==> config.mk <==
export PLATFORM = ihp-sg13g2
export DESIGN_NAME = cpu_bus_guard
export DESIGN_NICKNAME = d
export VERILOG_FILES = /design/src/rtl/cpu_bus_guard_pkg.sv /design/src/rtl/bus_timeout_counter.sv /design/src/rtl/cpu_bus_guard.sv
export SDC_FILE = /design/constraint.sdc
export NUM_CORES = 1
export LEC_CHECK = 0
export BUFFER_PORTS_ARGS = -buffer_cell sg13g2_buf_4
export CORE_ASPECT_RATIO = 0.7
export CORE_UTILIZATION = 53
export DETAILED_ROUTE_END_ITERATION = 12
export PLACE_DENSITY_LB_ADDON = 0.08
export SYNTH_ARGS = -nofsm -noshare
export SYNTH_HDL_FRONTEND = slang
export SYNTH_HIERARCHICAL = 1
export SYNTH_SLANG_ARGS = --single-unit
==> constraint.sdc <==
create_clock -name clk -period 3.7 [get_ports clk]
set_input_delay 0.37 -clock clk [delete_from_list [all_inputs] [get_ports clk]]
set_output_delay 0.37 -clock clk [all_outputs]
set_load 0.03 [all_outputs]
==> src/rtl/cpu_bus_guard_pkg.sv <==
// Shared constants and request type for the CPU bus guard.
// Build option CPU_BUS_GUARD_LOG_EN enables the abort log in cpu_bus_guard.
package cpu_bus_guard_pkg;

  localparam logic [1:0] ST_IDLE = 2'd0;
  localparam logic [1:0] ST_WAIT = 2'd1;
  localparam logic [1:0] ST_RESP = 2'd2;

  localparam int          DEFAULT_TIMEOUT     = 255;
  localparam logic [31:0] ILLEGAL_INSTRUCTION = 32'h0;

  typedef struct packed {
    logic        instr;
    logic [31:0] addr;
    logic [31:0] wdata;
    logic [3:0]  wstrb;
  } bus_req_t;

  function automatic logic [7:0] sat_inc8(input logic [7:0] v);
    return (v == 8'hff) ? v : v + 8'd1;
  endfunction

endpackage

==> src/rtl/bus_timeout_counter.sv <==
// Wait-cycle counter: cleared on request accept, counts while enabled, flags expiry at LIMIT.
// Latency: expired is a direct decode of the count; it holds rather than wraps once reached.
module bus_timeout_counter
  import cpu_bus_guard_pkg::*;
#(
  parameter int LIMIT = DEFAULT_TIMEOUT
) (
  input  logic clk,
  input  logic reset_n,
  input  logic clear,
  input  logic enable,
  output logic expired
);

  localparam int CW = $clog2(LIMIT + 1);

  logic [CW-1:0] cnt;

  always_ff @(posedge clk) begin
    if (!reset_n || clear) begin
      cnt <= '0;
    end else if (enable && !expired) begin
      cnt <= cnt + CW'(1);
    end
  end

  assign expired = (cnt == CW'(LIMIT));

endmodule

==> src/rtl/cpu_bus_guard.sv <==
// Registers a CPU request toward the MMIO mux and answers with TIMEOUT_RDATA if the mux stays silent.
// Latency 1 cycle each way; abort answers TIMEOUT_CYCLES+1 cycles after dev_valid. Log via CPU_BUS_GUARD_LOG_EN.
module cpu_bus_guard
  import cpu_bus_guard_pkg::*;
#(
  parameter int          TIMEOUT_CYCLES = DEFAULT_TIMEOUT,
  parameter logic [31:0] TIMEOUT_RDATA  = ILLEGAL_INSTRUCTION
) (
  input  logic        clk,
  input  logic        reset_n,
  input  logic        cpu_valid,
  input  logic        cpu_instr,
  input  logic [31:0] cpu_addr,
  input  logic [31:0] cpu_wdata,
  input  logic [3:0]  cpu_wstrb,
  output logic        cpu_ready,
  output logic [31:0] cpu_rdata,
  output logic        dev_valid,
  output logic        dev_instr,
  output logic [31:0] dev_addr,
  output logic [31:0] dev_wdata,
  output logic [3:0]  dev_wstrb,
  input  logic        dev_ready,
  input  logic [31:0] dev_rdata,
  output logic        timeout,
  input  logic        err_clear,
  output logic        err_valid,
  output logic [31:0] err_addr,
  output logic [7:0]  err_count
);

  logic [1:0] state;
  bus_req_t   req;
  logic       expired;
  logic       abort_now;

  assign dev_valid = (state == ST_WAIT);
  assign cpu_ready = (state == ST_RESP);
  assign dev_instr = req.instr;
  assign dev_addr  = req.addr;
  assign dev_wdata = req.wdata;
  assign dev_wstrb = req.wstrb;

  // A device answer in the expiry cycle still wins over the abort.
  assign abort_now = (state == ST_WAIT) && !dev_ready && expired;

  bus_timeout_counter #(.LIMIT(TIMEOUT_CYCLES)) u_timeout_counter (
    .clk     (clk),
    .reset_n (reset_n),
    .clear   ((state == ST_IDLE) && cpu_valid),
    .enable  (state == ST_WAIT),
    .expired (expired)
  );

  always_ff @(posedge clk) begin
    if (!reset_n) begin
      state     <= ST_IDLE;
      req       <= '0;
      cpu_rdata <= '0;
      timeout   <= 1'b0;
    end else begin
      timeout <= abort_now;
      case (state)
        ST_IDLE: begin
          if (cpu_valid) begin
            req   <= '{instr: cpu_instr, addr: cpu_addr, wdata: cpu_wdata, wstrb: cpu_wstrb};
            state <= ST_WAIT;
          end
        end
        ST_WAIT: begin
          if (dev_ready) begin
            cpu_rdata <= dev_rdata;
            state     <= ST_RESP;
          end else if (expired) begin
            cpu_rdata <= TIMEOUT_RDATA;
            state     <= ST_RESP;
          end
        end
        ST_RESP: state <= ST_IDLE;
        default: state <= ST_IDLE;
      endcase
    end
  end

`ifdef CPU_BUS_GUARD_LOG_EN
  // An abort coinciding with err_clear restarts the log with that abort.
  always_ff @(posedge clk) begin
    if (!reset_n) begin
      err_valid <= 1'b0;
      err_addr  <= '0;
      err_count <= '0;
    end else if (abort_now) begin
      err_count <= err_clear ? 8'd1 : sat_inc8(err_count);
      if (err_clear || !err_valid) begin
        err_valid <= 1'b1;
        err_addr  <= req.addr;
      end
    end else if (err_clear) begin
      err_valid <= 1'b0;
      err_addr  <= '0;
      err_count <= '0;
    end
  end
`else
  logic unused_err_clear;
  assign unused_err_clear = err_clear;
  assign err_valid        = 1'b0;
  assign err_addr         = '0;
  assign err_count        = '0;
`endif

endmodule

==> flow_metrics.env, run 1 <==
export IMPL_outcome="complete, but fails checks"
export IMPL_failed_checks="fanout limit"
export IMPL_finalNetCount=1029
export IMPL_ys_warn_count=4
export IMPL_synth_top_cell_by_area="dfrbpq_1"
export IMPL_rows=29
export IMPL_slew_headroom=0.879
export IMPL_cts_root_buf="buf_8"
export IMPL_cts_setup_buffers=0
export IMPL_regArea_sq_um=5490
export IMPL_postSynthAreaPerCell_sq_um=17.3
export IMPL_setup_violations=0
export IMPL_r2r_setup_slack_ns=1.66
export IMPL_worst_slew_pin_transition_ns=0.305
export IMPL_drt_initial_drc_count=320
export IMPL_crit_path_max_fanout=8
export IMPL_layout_common_cells="208 x buf_4, 112 x dfrbpq_1, 112 x tiehi"
export IMPL_clk_path_buf_depth=2
export IMPL_clk_latency_ns=0.30
export IMPL_powerDensity_nw_per_um2=217
export IMPL_ios=251
export IMPL_drtAntennaViolNets=0
export IMPL_crit_type="register to register"
export IMPL_htreeDepth=4
export IMPL_dp_hpwl_mm=20.2
export IMPL_peakVddDrop_mv=3.47
export IMPL_mostFrequentLayoutCell="buf_4"
export IMPL_wl_per_cell_microns=26.4
export IMPL_ys_flop_type="dfrbpq_1"
export IMPL_netlist_area_leader_share=0.560
export IMPL_slew_viol_final=0
export IMPL_period_needed_ns=2.04
export IMPL_whs_ns=0.222
export IMPL_grt_pass1_wl_mm=37.1
export IMPL_clkSinkCount=112
export IMPL_rr_worst_depth=10
export IMPL_whs_path_depth=2
export IMPL_netlist_area_sq_um=9790
export IMPL_grtUsageTotal=0.111
export IMPL_drc=0
export IMPL_antenna_cells=0
export IMPL_worst_ep_required_time_ns=3.89
export IMPL_drt_wl_total_mm=24.3
export IMPL_die_x_microns=197
export IMPL_start_util=0.552
export IMPL_endpoint_kind="register"
export IMPL_hp_class="input port to register"
export IMPL_rsz0062_at_grt="no"
export IMPL_multi_input_area_sq_um=3270
export IMPL_cts_hold_buf=0
export IMPL_vias=4974
export IMPL_core_area_sq_um=17700
export IMPL_preCtsSetupSlack_ns=1.74
export IMPL_drive_above_1_share=0.245
export IMPL_grt_max_degree=17
export IMPL_drv_fanout=1
export IMPL_die_h_microns=149
export IMPL_dieArea_sq_um=29400
export IMPL_tritoncts="done"
export IMPL_syn_instance_count=566
export IMPL_finalCritPeriodShare=0.551
export IMPL_cap_violations=0
export IMPL_fillers=706
export IMPL_yosysSeqAreaShare=0.560
export IMPL_final_core_util=0.801
export IMPL_yosys_register_bits=112
export IMPL_grt_overflow=0
export IMPL_final_hold_viol_count=0
export IMPL_fin_tns_setup_ns=0
export IMPL_n_tap_cell=0
export IMPL_fmaxAchievable_mhz=490
export IMPL_port_buffers=208
export IMPL_grt_pass1_vias=5259
export IMPL_cts_buffers=17
export IMPL_synth_area_top_cells="dfrbpq_1 56%, nand4_1 7.9%, nand2_1 7.6%"
export IMPL_ys_types=26
export IMPL_setup_slack_ns=1.66
export IMPL_clock_skew_ns=0.00481
export IMPL_p_leak_nw=337
export IMPL_path_clk_slew_ns=0.03
export IMPL_gp_congestion=0.571
export IMPL_arrival_ns=2.23
export IMPL_critPathLaunchType="register"
export IMPL_cts_resized=0
export IMPL_antenna_found_initial=0
export IMPL_first_pass_iters=4
export IMPL_syn_to_final_growth_pct=45.1
export IMPL_viasPerCell=5.40
## worst paths after layout
path | startpoint | end
max | u_timeout_counter/cnt[3] | cpu_rdata[31]
min | dev_ready | timeout
max reg2reg | u_timeout_counter/cnt[3] | cpu_rdata[31]
min reg2reg | dev_addr[9] | dev_addr[9]
## Yosys cell counts, types with 3 or more instances
cell type  count
o21ai_1       73
buf_8         10
buf_1         78
buf_2          3
nand4_1       71
dfrbpq_1     112
inv_1          4
and4_1         3
a21oi_1       41
and3_1         3
and2_1         5
a21o_1        32
nor2b_1        3
nand2_1      103
nor2_1         5
buf_16         3
nor3_1         5
## cell type report
type                            count  area share
Clock buffer                       17      0.0527
Inverter                            4     0.00153
Multi-Input combinational cell    351       0.230
Sequential cell                   112       0.386
Tie cell                          153      0.0782
Timing Repair Buffer              284       0.251
## routing by layer
metal / GRT usage / wire length [microns]
Metal3: 0.167 / 10600
Metal4: 0.00294 / 643
Metal5: 0 / 0
Metal2: 0.288 / 13100
## power breakdown
group	internal [mW]	switching [mW]
Combinational	0.146	0.216
Clock	0.647	0.334
Sequential	1.72	0.0234
## sequential cells by signal (all words and copies together) (netlist names)
| name | flops |
|---|---|
| timeout | 1 |
| state | 2 |
| dev_wstrb | 4 |
| dev_wdata | 32 |
| cpu_rdata | 32 |
| dev_instr | 1 |
| u_timeout_counter/cnt | 8 |
| dev_addr | 32 |
## worst max-delay path, stage by stage, from the launching register on
cell and delay, ns:
dfrbpq_1 0.23, and2_1 0.16, nand4_1 0.16, nor2_1 0.17, or2_1 0.21, buf_1 0.19
buf_1 0.17, buf_1 0.19, buf_1 0.20, a21oi_1 0.12, a21o_1 0.12
## cells by family (layout without fill, tap and decap cells)
logic type,after synthesis,after routing,synth area share
buf+inv,100,305,0.104
compound gates,147,147,0.148
flops,112,112,0.560
other cells,3,153,0.00222
simple gates,204,204,0.185
## through the flow
stage	total power [mW]	cell area, sq um	instances
after CTS	3.09	14200	921
after global placement	2.10	13500	904
after global routing	3.17	14200	921
final	3.08	14200	921
after floorplan	1.96	10900	716
after detailed placement	2.11	13500	904
No activity file was read; power rests on OpenSTA's default activity.
==> run 2: changes to the inputs <==
--- a/config.mk
+++ b/config.mk
@@ -7,7 +7,7 @@
 export LEC_CHECK = 0
 export BUFFER_PORTS_ARGS = -buffer_cell sg13g2_buf_4
 export CORE_ASPECT_RATIO = 0.7
-export CORE_UTILIZATION = 53
+export CORE_UTILIZATION = 49
 export DETAILED_ROUTE_END_ITERATION = 12
 export PLACE_DENSITY_LB_ADDON = 0.08
 export SYNTH_ARGS = -nofsm -noshare
==> constraint.sdc (replaced) <==
create_clock -name clk -period 1.9 [get_ports clk]
set_input_delay 0.19 -clock clk [delete_from_list [all_inputs] [get_ports clk]]
set_output_delay 0.19 -clock clk [all_outputs]
set_load 0.03 [all_outputs]
==> flow_metrics.env, run 2 (same netlist as run 1, synthesis figures left out) <==
export IMPL_finalCritPeriodShare=0.728
export IMPL_dp_hpwl_mm=20.3
export IMPL_crit_path_max_fanout=8
export IMPL_grt_pass1_wl_mm=36.6
export IMPL_tritoncts="done"
export IMPL_cts_hold_buf=0
export IMPL_drt_initial_drc_count=364
export IMPL_first_pass_iters=4
export IMPL_die_h_microns=153
export IMPL_final_hold_viol_count=0
export IMPL_gp_congestion=0.555
export IMPL_cts_resized=0
export IMPL_wl_per_cell_microns=26.2
export IMPL_n_tap_cell=0
export IMPL_mostFrequentLayoutCell="buf_4"
export IMPL_r2r_setup_slack_ns=0.52
export IMPL_drc=0
export IMPL_rows=30
export IMPL_port_buffers=208
export IMPL_critPathLaunchType="register"
export IMPL_failed_checks="fanout limit"
export IMPL_cts_setup_buffers=0
export IMPL_powerDensity_nw_per_um2=421
export IMPL_drt_wl_total_mm=24.3
export IMPL_worst_slew_pin_transition_ns=0.194
export IMPL_p_leak_nw=421
export IMPL_p_sw_frac=0.185
export IMPL_setup_violations=0
export IMPL_slew_viol_final=0
export IMPL_ios=251
export IMPL_whs_ns=0.0506
export IMPL_endpoint_kind="register"
export IMPL_start_util=0.513
export IMPL_cts_root_buf="buf_8"
export IMPL_drtAntennaViolNets=0
export IMPL_period_needed_ns=1.38
export IMPL_power_switching_mw=1.11
export IMPL_hp_class="input port to register"
export IMPL_whs_path_depth=2
export IMPL_arrival_ns=1.56
export IMPL_rsz0062_at_grt="no"
export IMPL_core_area_sq_um=19100
export IMPL_fmaxAchievable_mhz=723
export IMPL_clkSinkCount=112
export IMPL_peakVddDrop_mv=6.95
export IMPL_seqPwrFrac=0.565
export IMPL_dieArea_sq_um=31300
export IMPL_layout_common_cells="208 x buf_4, 112 x dfrbpq_1, 112 x tiehi"
export IMPL_grt_overflow=0
export IMPL_vias=5023
export IMPL_grt_pass1_vias=5061
export IMPL_path_clk_slew_ns=0.03
export IMPL_outcome="complete, but fails checks"
export IMPL_syn_to_final_growth_pct=45.4
export IMPL_antenna_cells=0
export IMPL_grt_max_degree=17
export IMPL_crit_type="register to register"
export IMPL_clk_path_buf_depth=2
export IMPL_power_frac_clock=0.317
export IMPL_comb_power_share=0.118
export IMPL_drive_above_1_share=0.245
export IMPL_slew_headroom=0.923
export IMPL_rr_worst_depth=7
export IMPL_grtUsageTotal=0.103
export IMPL_cap_violations=0
export IMPL_die_x_microns=204
export IMPL_p_int_mw=4.89
export IMPL_worst_ep_required_time_ns=2.08
export IMPL_drv_fanout=1
export IMPL_viasPerCell=5.43
export IMPL_finalNetCount=1033
export IMPL_clock_skew_ns=0.00531
export IMPL_clk_latency_ns=0.30
export IMPL_htreeDepth=4
export IMPL_fin_tns_setup_ns=0
export IMPL_antenna_found_initial=0
export IMPL_cts_buffers=17
==> run 2: critical path: stages, from the launching register on <==
cell and delay [ns]:
dfrbpq_1 0.23, and2_1 0.15, nand4_1 0.16, nor2_1 0.14
or2_1 0.17, buf_1 0.20, a21oi_1 0.11, a21o_1 0.12
==> run 2: path summary, 6_finish.rpt <==
path | startpoint | endpoint
worst max-delay path | u_timeout_counter/cnt[3] | cpu_rdata[13]
worst min-delay path | dev_ready | timeout
worst max register to register | u_timeout_counter/cnt[3] | cpu_rdata[13]
worst min register to register | dev_wdata[18] | dev_wdata[18]
==> run 2: power by group through the flow <==
stage,Clock [mW],Combinational (mW),Sequential (mW)
finish,1.90,0.706,3.39
global route,2.02,0.759,3.40
CTS,1.93,0.697,3.39
detailed placement,0,0.693,3.42
global placement,0,0.680,3.41
floorplan,0,0.297,3.51
==> run 2: metal layers <==
layer   vias up  wire, microns  GRT usage
Metal5        -              0          0
Metal4        0            553          0
Metal3      109          10700      0.159
Metal2     2316          13000      0.264
Metal1     2598              -          -
==> run 2: layout make-up <==
type                            count  area [sq um]
Clock buffer                       17           749
Fill cell                         824          4870
Sequential cell                   112          5490
Tie cell                          153          1110
Multi-Input combinational cell    351          3270
Inverter                            4          21.8
Timing Repair Buffer              288          3600
==> run 2: through the flow <==
| stage | setup WS [ns] | instance area, sq um | power (mW) | std cells | util |
|---|---|---|---|---|---|
| 2_1_floorplan | 0.695 | 10900 | 3.81 | 716 | - |
| 3_3_place_gp | 0.616 | 13500 | 4.09 | 908 | 0.706 |
| 3_5_place_dp | 0.534 | 13500 | 4.11 | 908 | 0.706 |
| 4_1_cts | 0.537 | 14200 | 6.02 | 925 | 0.745 |
| 5_1_grt | 0.421 | 14200 | 6.18 | 925 | 0.745 |
| 6_report | 0.517 | 14200 | 6.00 | 925 | 0.745 |
==> run 3: changes to the inputs <==
==> constraint.sdc (replaced) <==
create_clock -name clk -period 1.4 [get_ports clk]
set_input_delay 0.14 -clock clk [delete_from_list [all_inputs] [get_ports clk]]
set_output_delay 0.14 -clock clk [all_outputs]
set_load 0.03 [all_outputs]
==> flow_metrics.env, run 3 (same netlist as run 1, synthesis figures left out) <==
export IMPL_outcome="complete, but fails checks"
export IMPL_failed_checks="fanout limit"
export IMPL_crit_type="register to register"
export IMPL_tritoncts="done"
export IMPL_viasPerCell=5.44
export IMPL_port_buffers=208
export IMPL_drv_fanout=1
export IMPL_slew_headroom=0.901
export IMPL_drt_initial_drc_count=329
export IMPL_dp_hpwl_mm=20.2
export IMPL_grt_pass1_vias=5323
export IMPL_powerDensity_nw_per_um2=541
export IMPL_rows=30
export IMPL_r2r_start="u_timeout_counter/cnt[4]"
export IMPL_final_hold_viol_count=0
export IMPL_drt_wl_total_mm=26.7
export IMPL_path_clk_slew_ns=0.03
export IMPL_p_leak_nw=380
export IMPL_crit_path_max_fanout=7
export IMPL_slew_viol_final=0
export IMPL_grtUsageTotal=0.108
export IMPL_clkSinkCount=112
export IMPL_grt_pass1_wl_mm=38.5
export IMPL_drtAntennaViolNets=0
export IMPL_ios=251
export IMPL_slowest_stage="dfrbpq_1"
export IMPL_dieArea_sq_um=31300
export IMPL_wl_per_cell_microns=26.8
export IMPL_layout_common_cells="208 x buf_4, 112 x dfrbpq_1, 112 x tiehi"
export IMPL_arrival_ns=1.49
export IMPL_peakVddDrop_mv=26.7
export IMPL_die_h_microns=153
export IMPL_rr_worst_depth=7
export IMPL_period_needed_ns=1.31
export IMPL_fin_tns_setup_ns=0
export IMPL_cts_root_buf="buf_8"
export IMPL_whs_path_depth=3
export IMPL_worstHoldStart="cpu_wstrb[0]"
export IMPL_core_area_sq_um=19100
export IMPL_clk_latency_ns=0.30
export IMPL_hp_class="input port to register"
export IMPL_drive_above_1_share=0.240
export IMPL_n_tap_cell=0
export IMPL_clock_skew_ns=0.00700
export IMPL_cp_cell_sequence="and2_1, nand4_1, nor2_1, or2_2, buf_2, a21oi_1, a21o_1"
export IMPL_drt_metal2_wl_mm=14.3
export IMPL_timing_rr_end="cpu_rdata[28]"
export IMPL_fmaxAchievable_mhz=765
export IMPL_cts_buffers=17
export IMPL_grt_overflow=0
export IMPL_first_pass_iters=5
export IMPL_drc=0
export IMPL_clk_path_buf_depth=2
export IMPL_die_x_microns=204
export IMPL_grt_max_degree=17
export IMPL_htreeDepth=4
export IMPL_rsz0062_at_grt="no"
export IMPL_cpPeakStageDelay_ns=0.23
export IMPL_antenna_found_initial=0
export IMPL_metal4_wirelength_microns=985
export IMPL_min_to="dev_wstrb[0]"
export IMPL_critPathLaunchType="register"
export IMPL_setup_violations=0
export IMPL_worst_ep_required_time_ns=1.58
export IMPL_cap_violations=0
export IMPL_mostFrequentLayoutCell="buf_4"
export IMPL_vias=5423
export IMPL_syn_to_final_growth_pct=56.2
export IMPL_fin_area_sq_um=15300
export IMPL_whs_ns=0.0145
export IMPL_worst_slew_pin_transition_ns=0.247
export IMPL_start_util=0.513
export IMPL_r2r_setup_slack_ns=0.09
export IMPL_antenna_cells=0
export IMPL_wl_metal3_mm=11.4
export IMPL_finalCritPeriodShare=0.934
export IMPL_finalNetCount=1104
export IMPL_dpl_cell_area_sq_um=13700
export IMPL_gp_congestion=0.557
export IMPL_endpoint_kind="register"
-- run 3: changes by cell type in the layout (fill, tap and decap cells not counted), sizes merged --
cell / before / now
buf: 305 / 322
dlygate4sd3: 0 / 54
-- run 3: per-layer routing --
layer / vias to the layer above / global-route usage / part of all wire
Metal3: 159 / 0.166 / 0.43
Metal2: 2526 / 0.279 / 0.54
Metal5: - / 0 / 0
Metal4: 0 / 0 / 0.037
Metal1: 2738 / - / -
-- run 3: stage by stage --
step                      cells  utilization  setup slack (ns)  power (mW)
after CTS                   966        0.774            0.0117        8.23
final                       996        0.800            0.0928        8.27
after global routing        996        0.800           0.00373        8.49
after global placement      924        0.714            0.0806        5.58
after detailed placement    925        0.715            0.0278        5.60
after floorplan             716            -             0.195        5.17
-- run 3: worst max path at each step --
stage               cells after the start  slack (ns)       endpoint                startpoint
floorplan                               8        0.20   cpu_rdata[3]  u_timeout_counter/cnt[3]
global placement                        7        0.08  cpu_rdata[17]  u_timeout_counter/cnt[6]
detailed placement                      7        0.03  cpu_rdata[17]  u_timeout_counter/cnt[4]
CTS                                     7        0.01  cpu_rdata[17]  u_timeout_counter/cnt[4]
global route                            7       0.004   cpu_rdata[7]  u_timeout_counter/cnt[4]
finish                                  7        0.09  cpu_rdata[28]  u_timeout_counter/cnt[4]
-- run 3: area by class of cell --
class,instances,area [sq um]
tie cells,153,1110
flip-flops and latches,112,5490
clock buffers,17,749
multi-input cells,351,3270
inverters,4,21.8
repair buffers,359,4660
fillers,736,3810
-- run 3: what timing repair did --
item / in CTS / in global routing
endpoints found under the hold margin: 24 / 30
hold buffers: 24 / 30
gates resized for setup: 0 / 5
setup buffers: 0 / 0
endpoints found under the setup margin: 0 / 29
-- run 3: worst max-delay path: cells and delay by family, from the launching register on --
family          cells  cell delay, ns
compound gates      2            0.22
buf+inv             1            0.13
flops               1            0.23
simple gates        4            0.62
-- run 3: power breakdown --
group	internal [mW]	switching (mW)
sequential	4.54	0.0642
clock	1.71	0.876
combinational	0.485	0.599
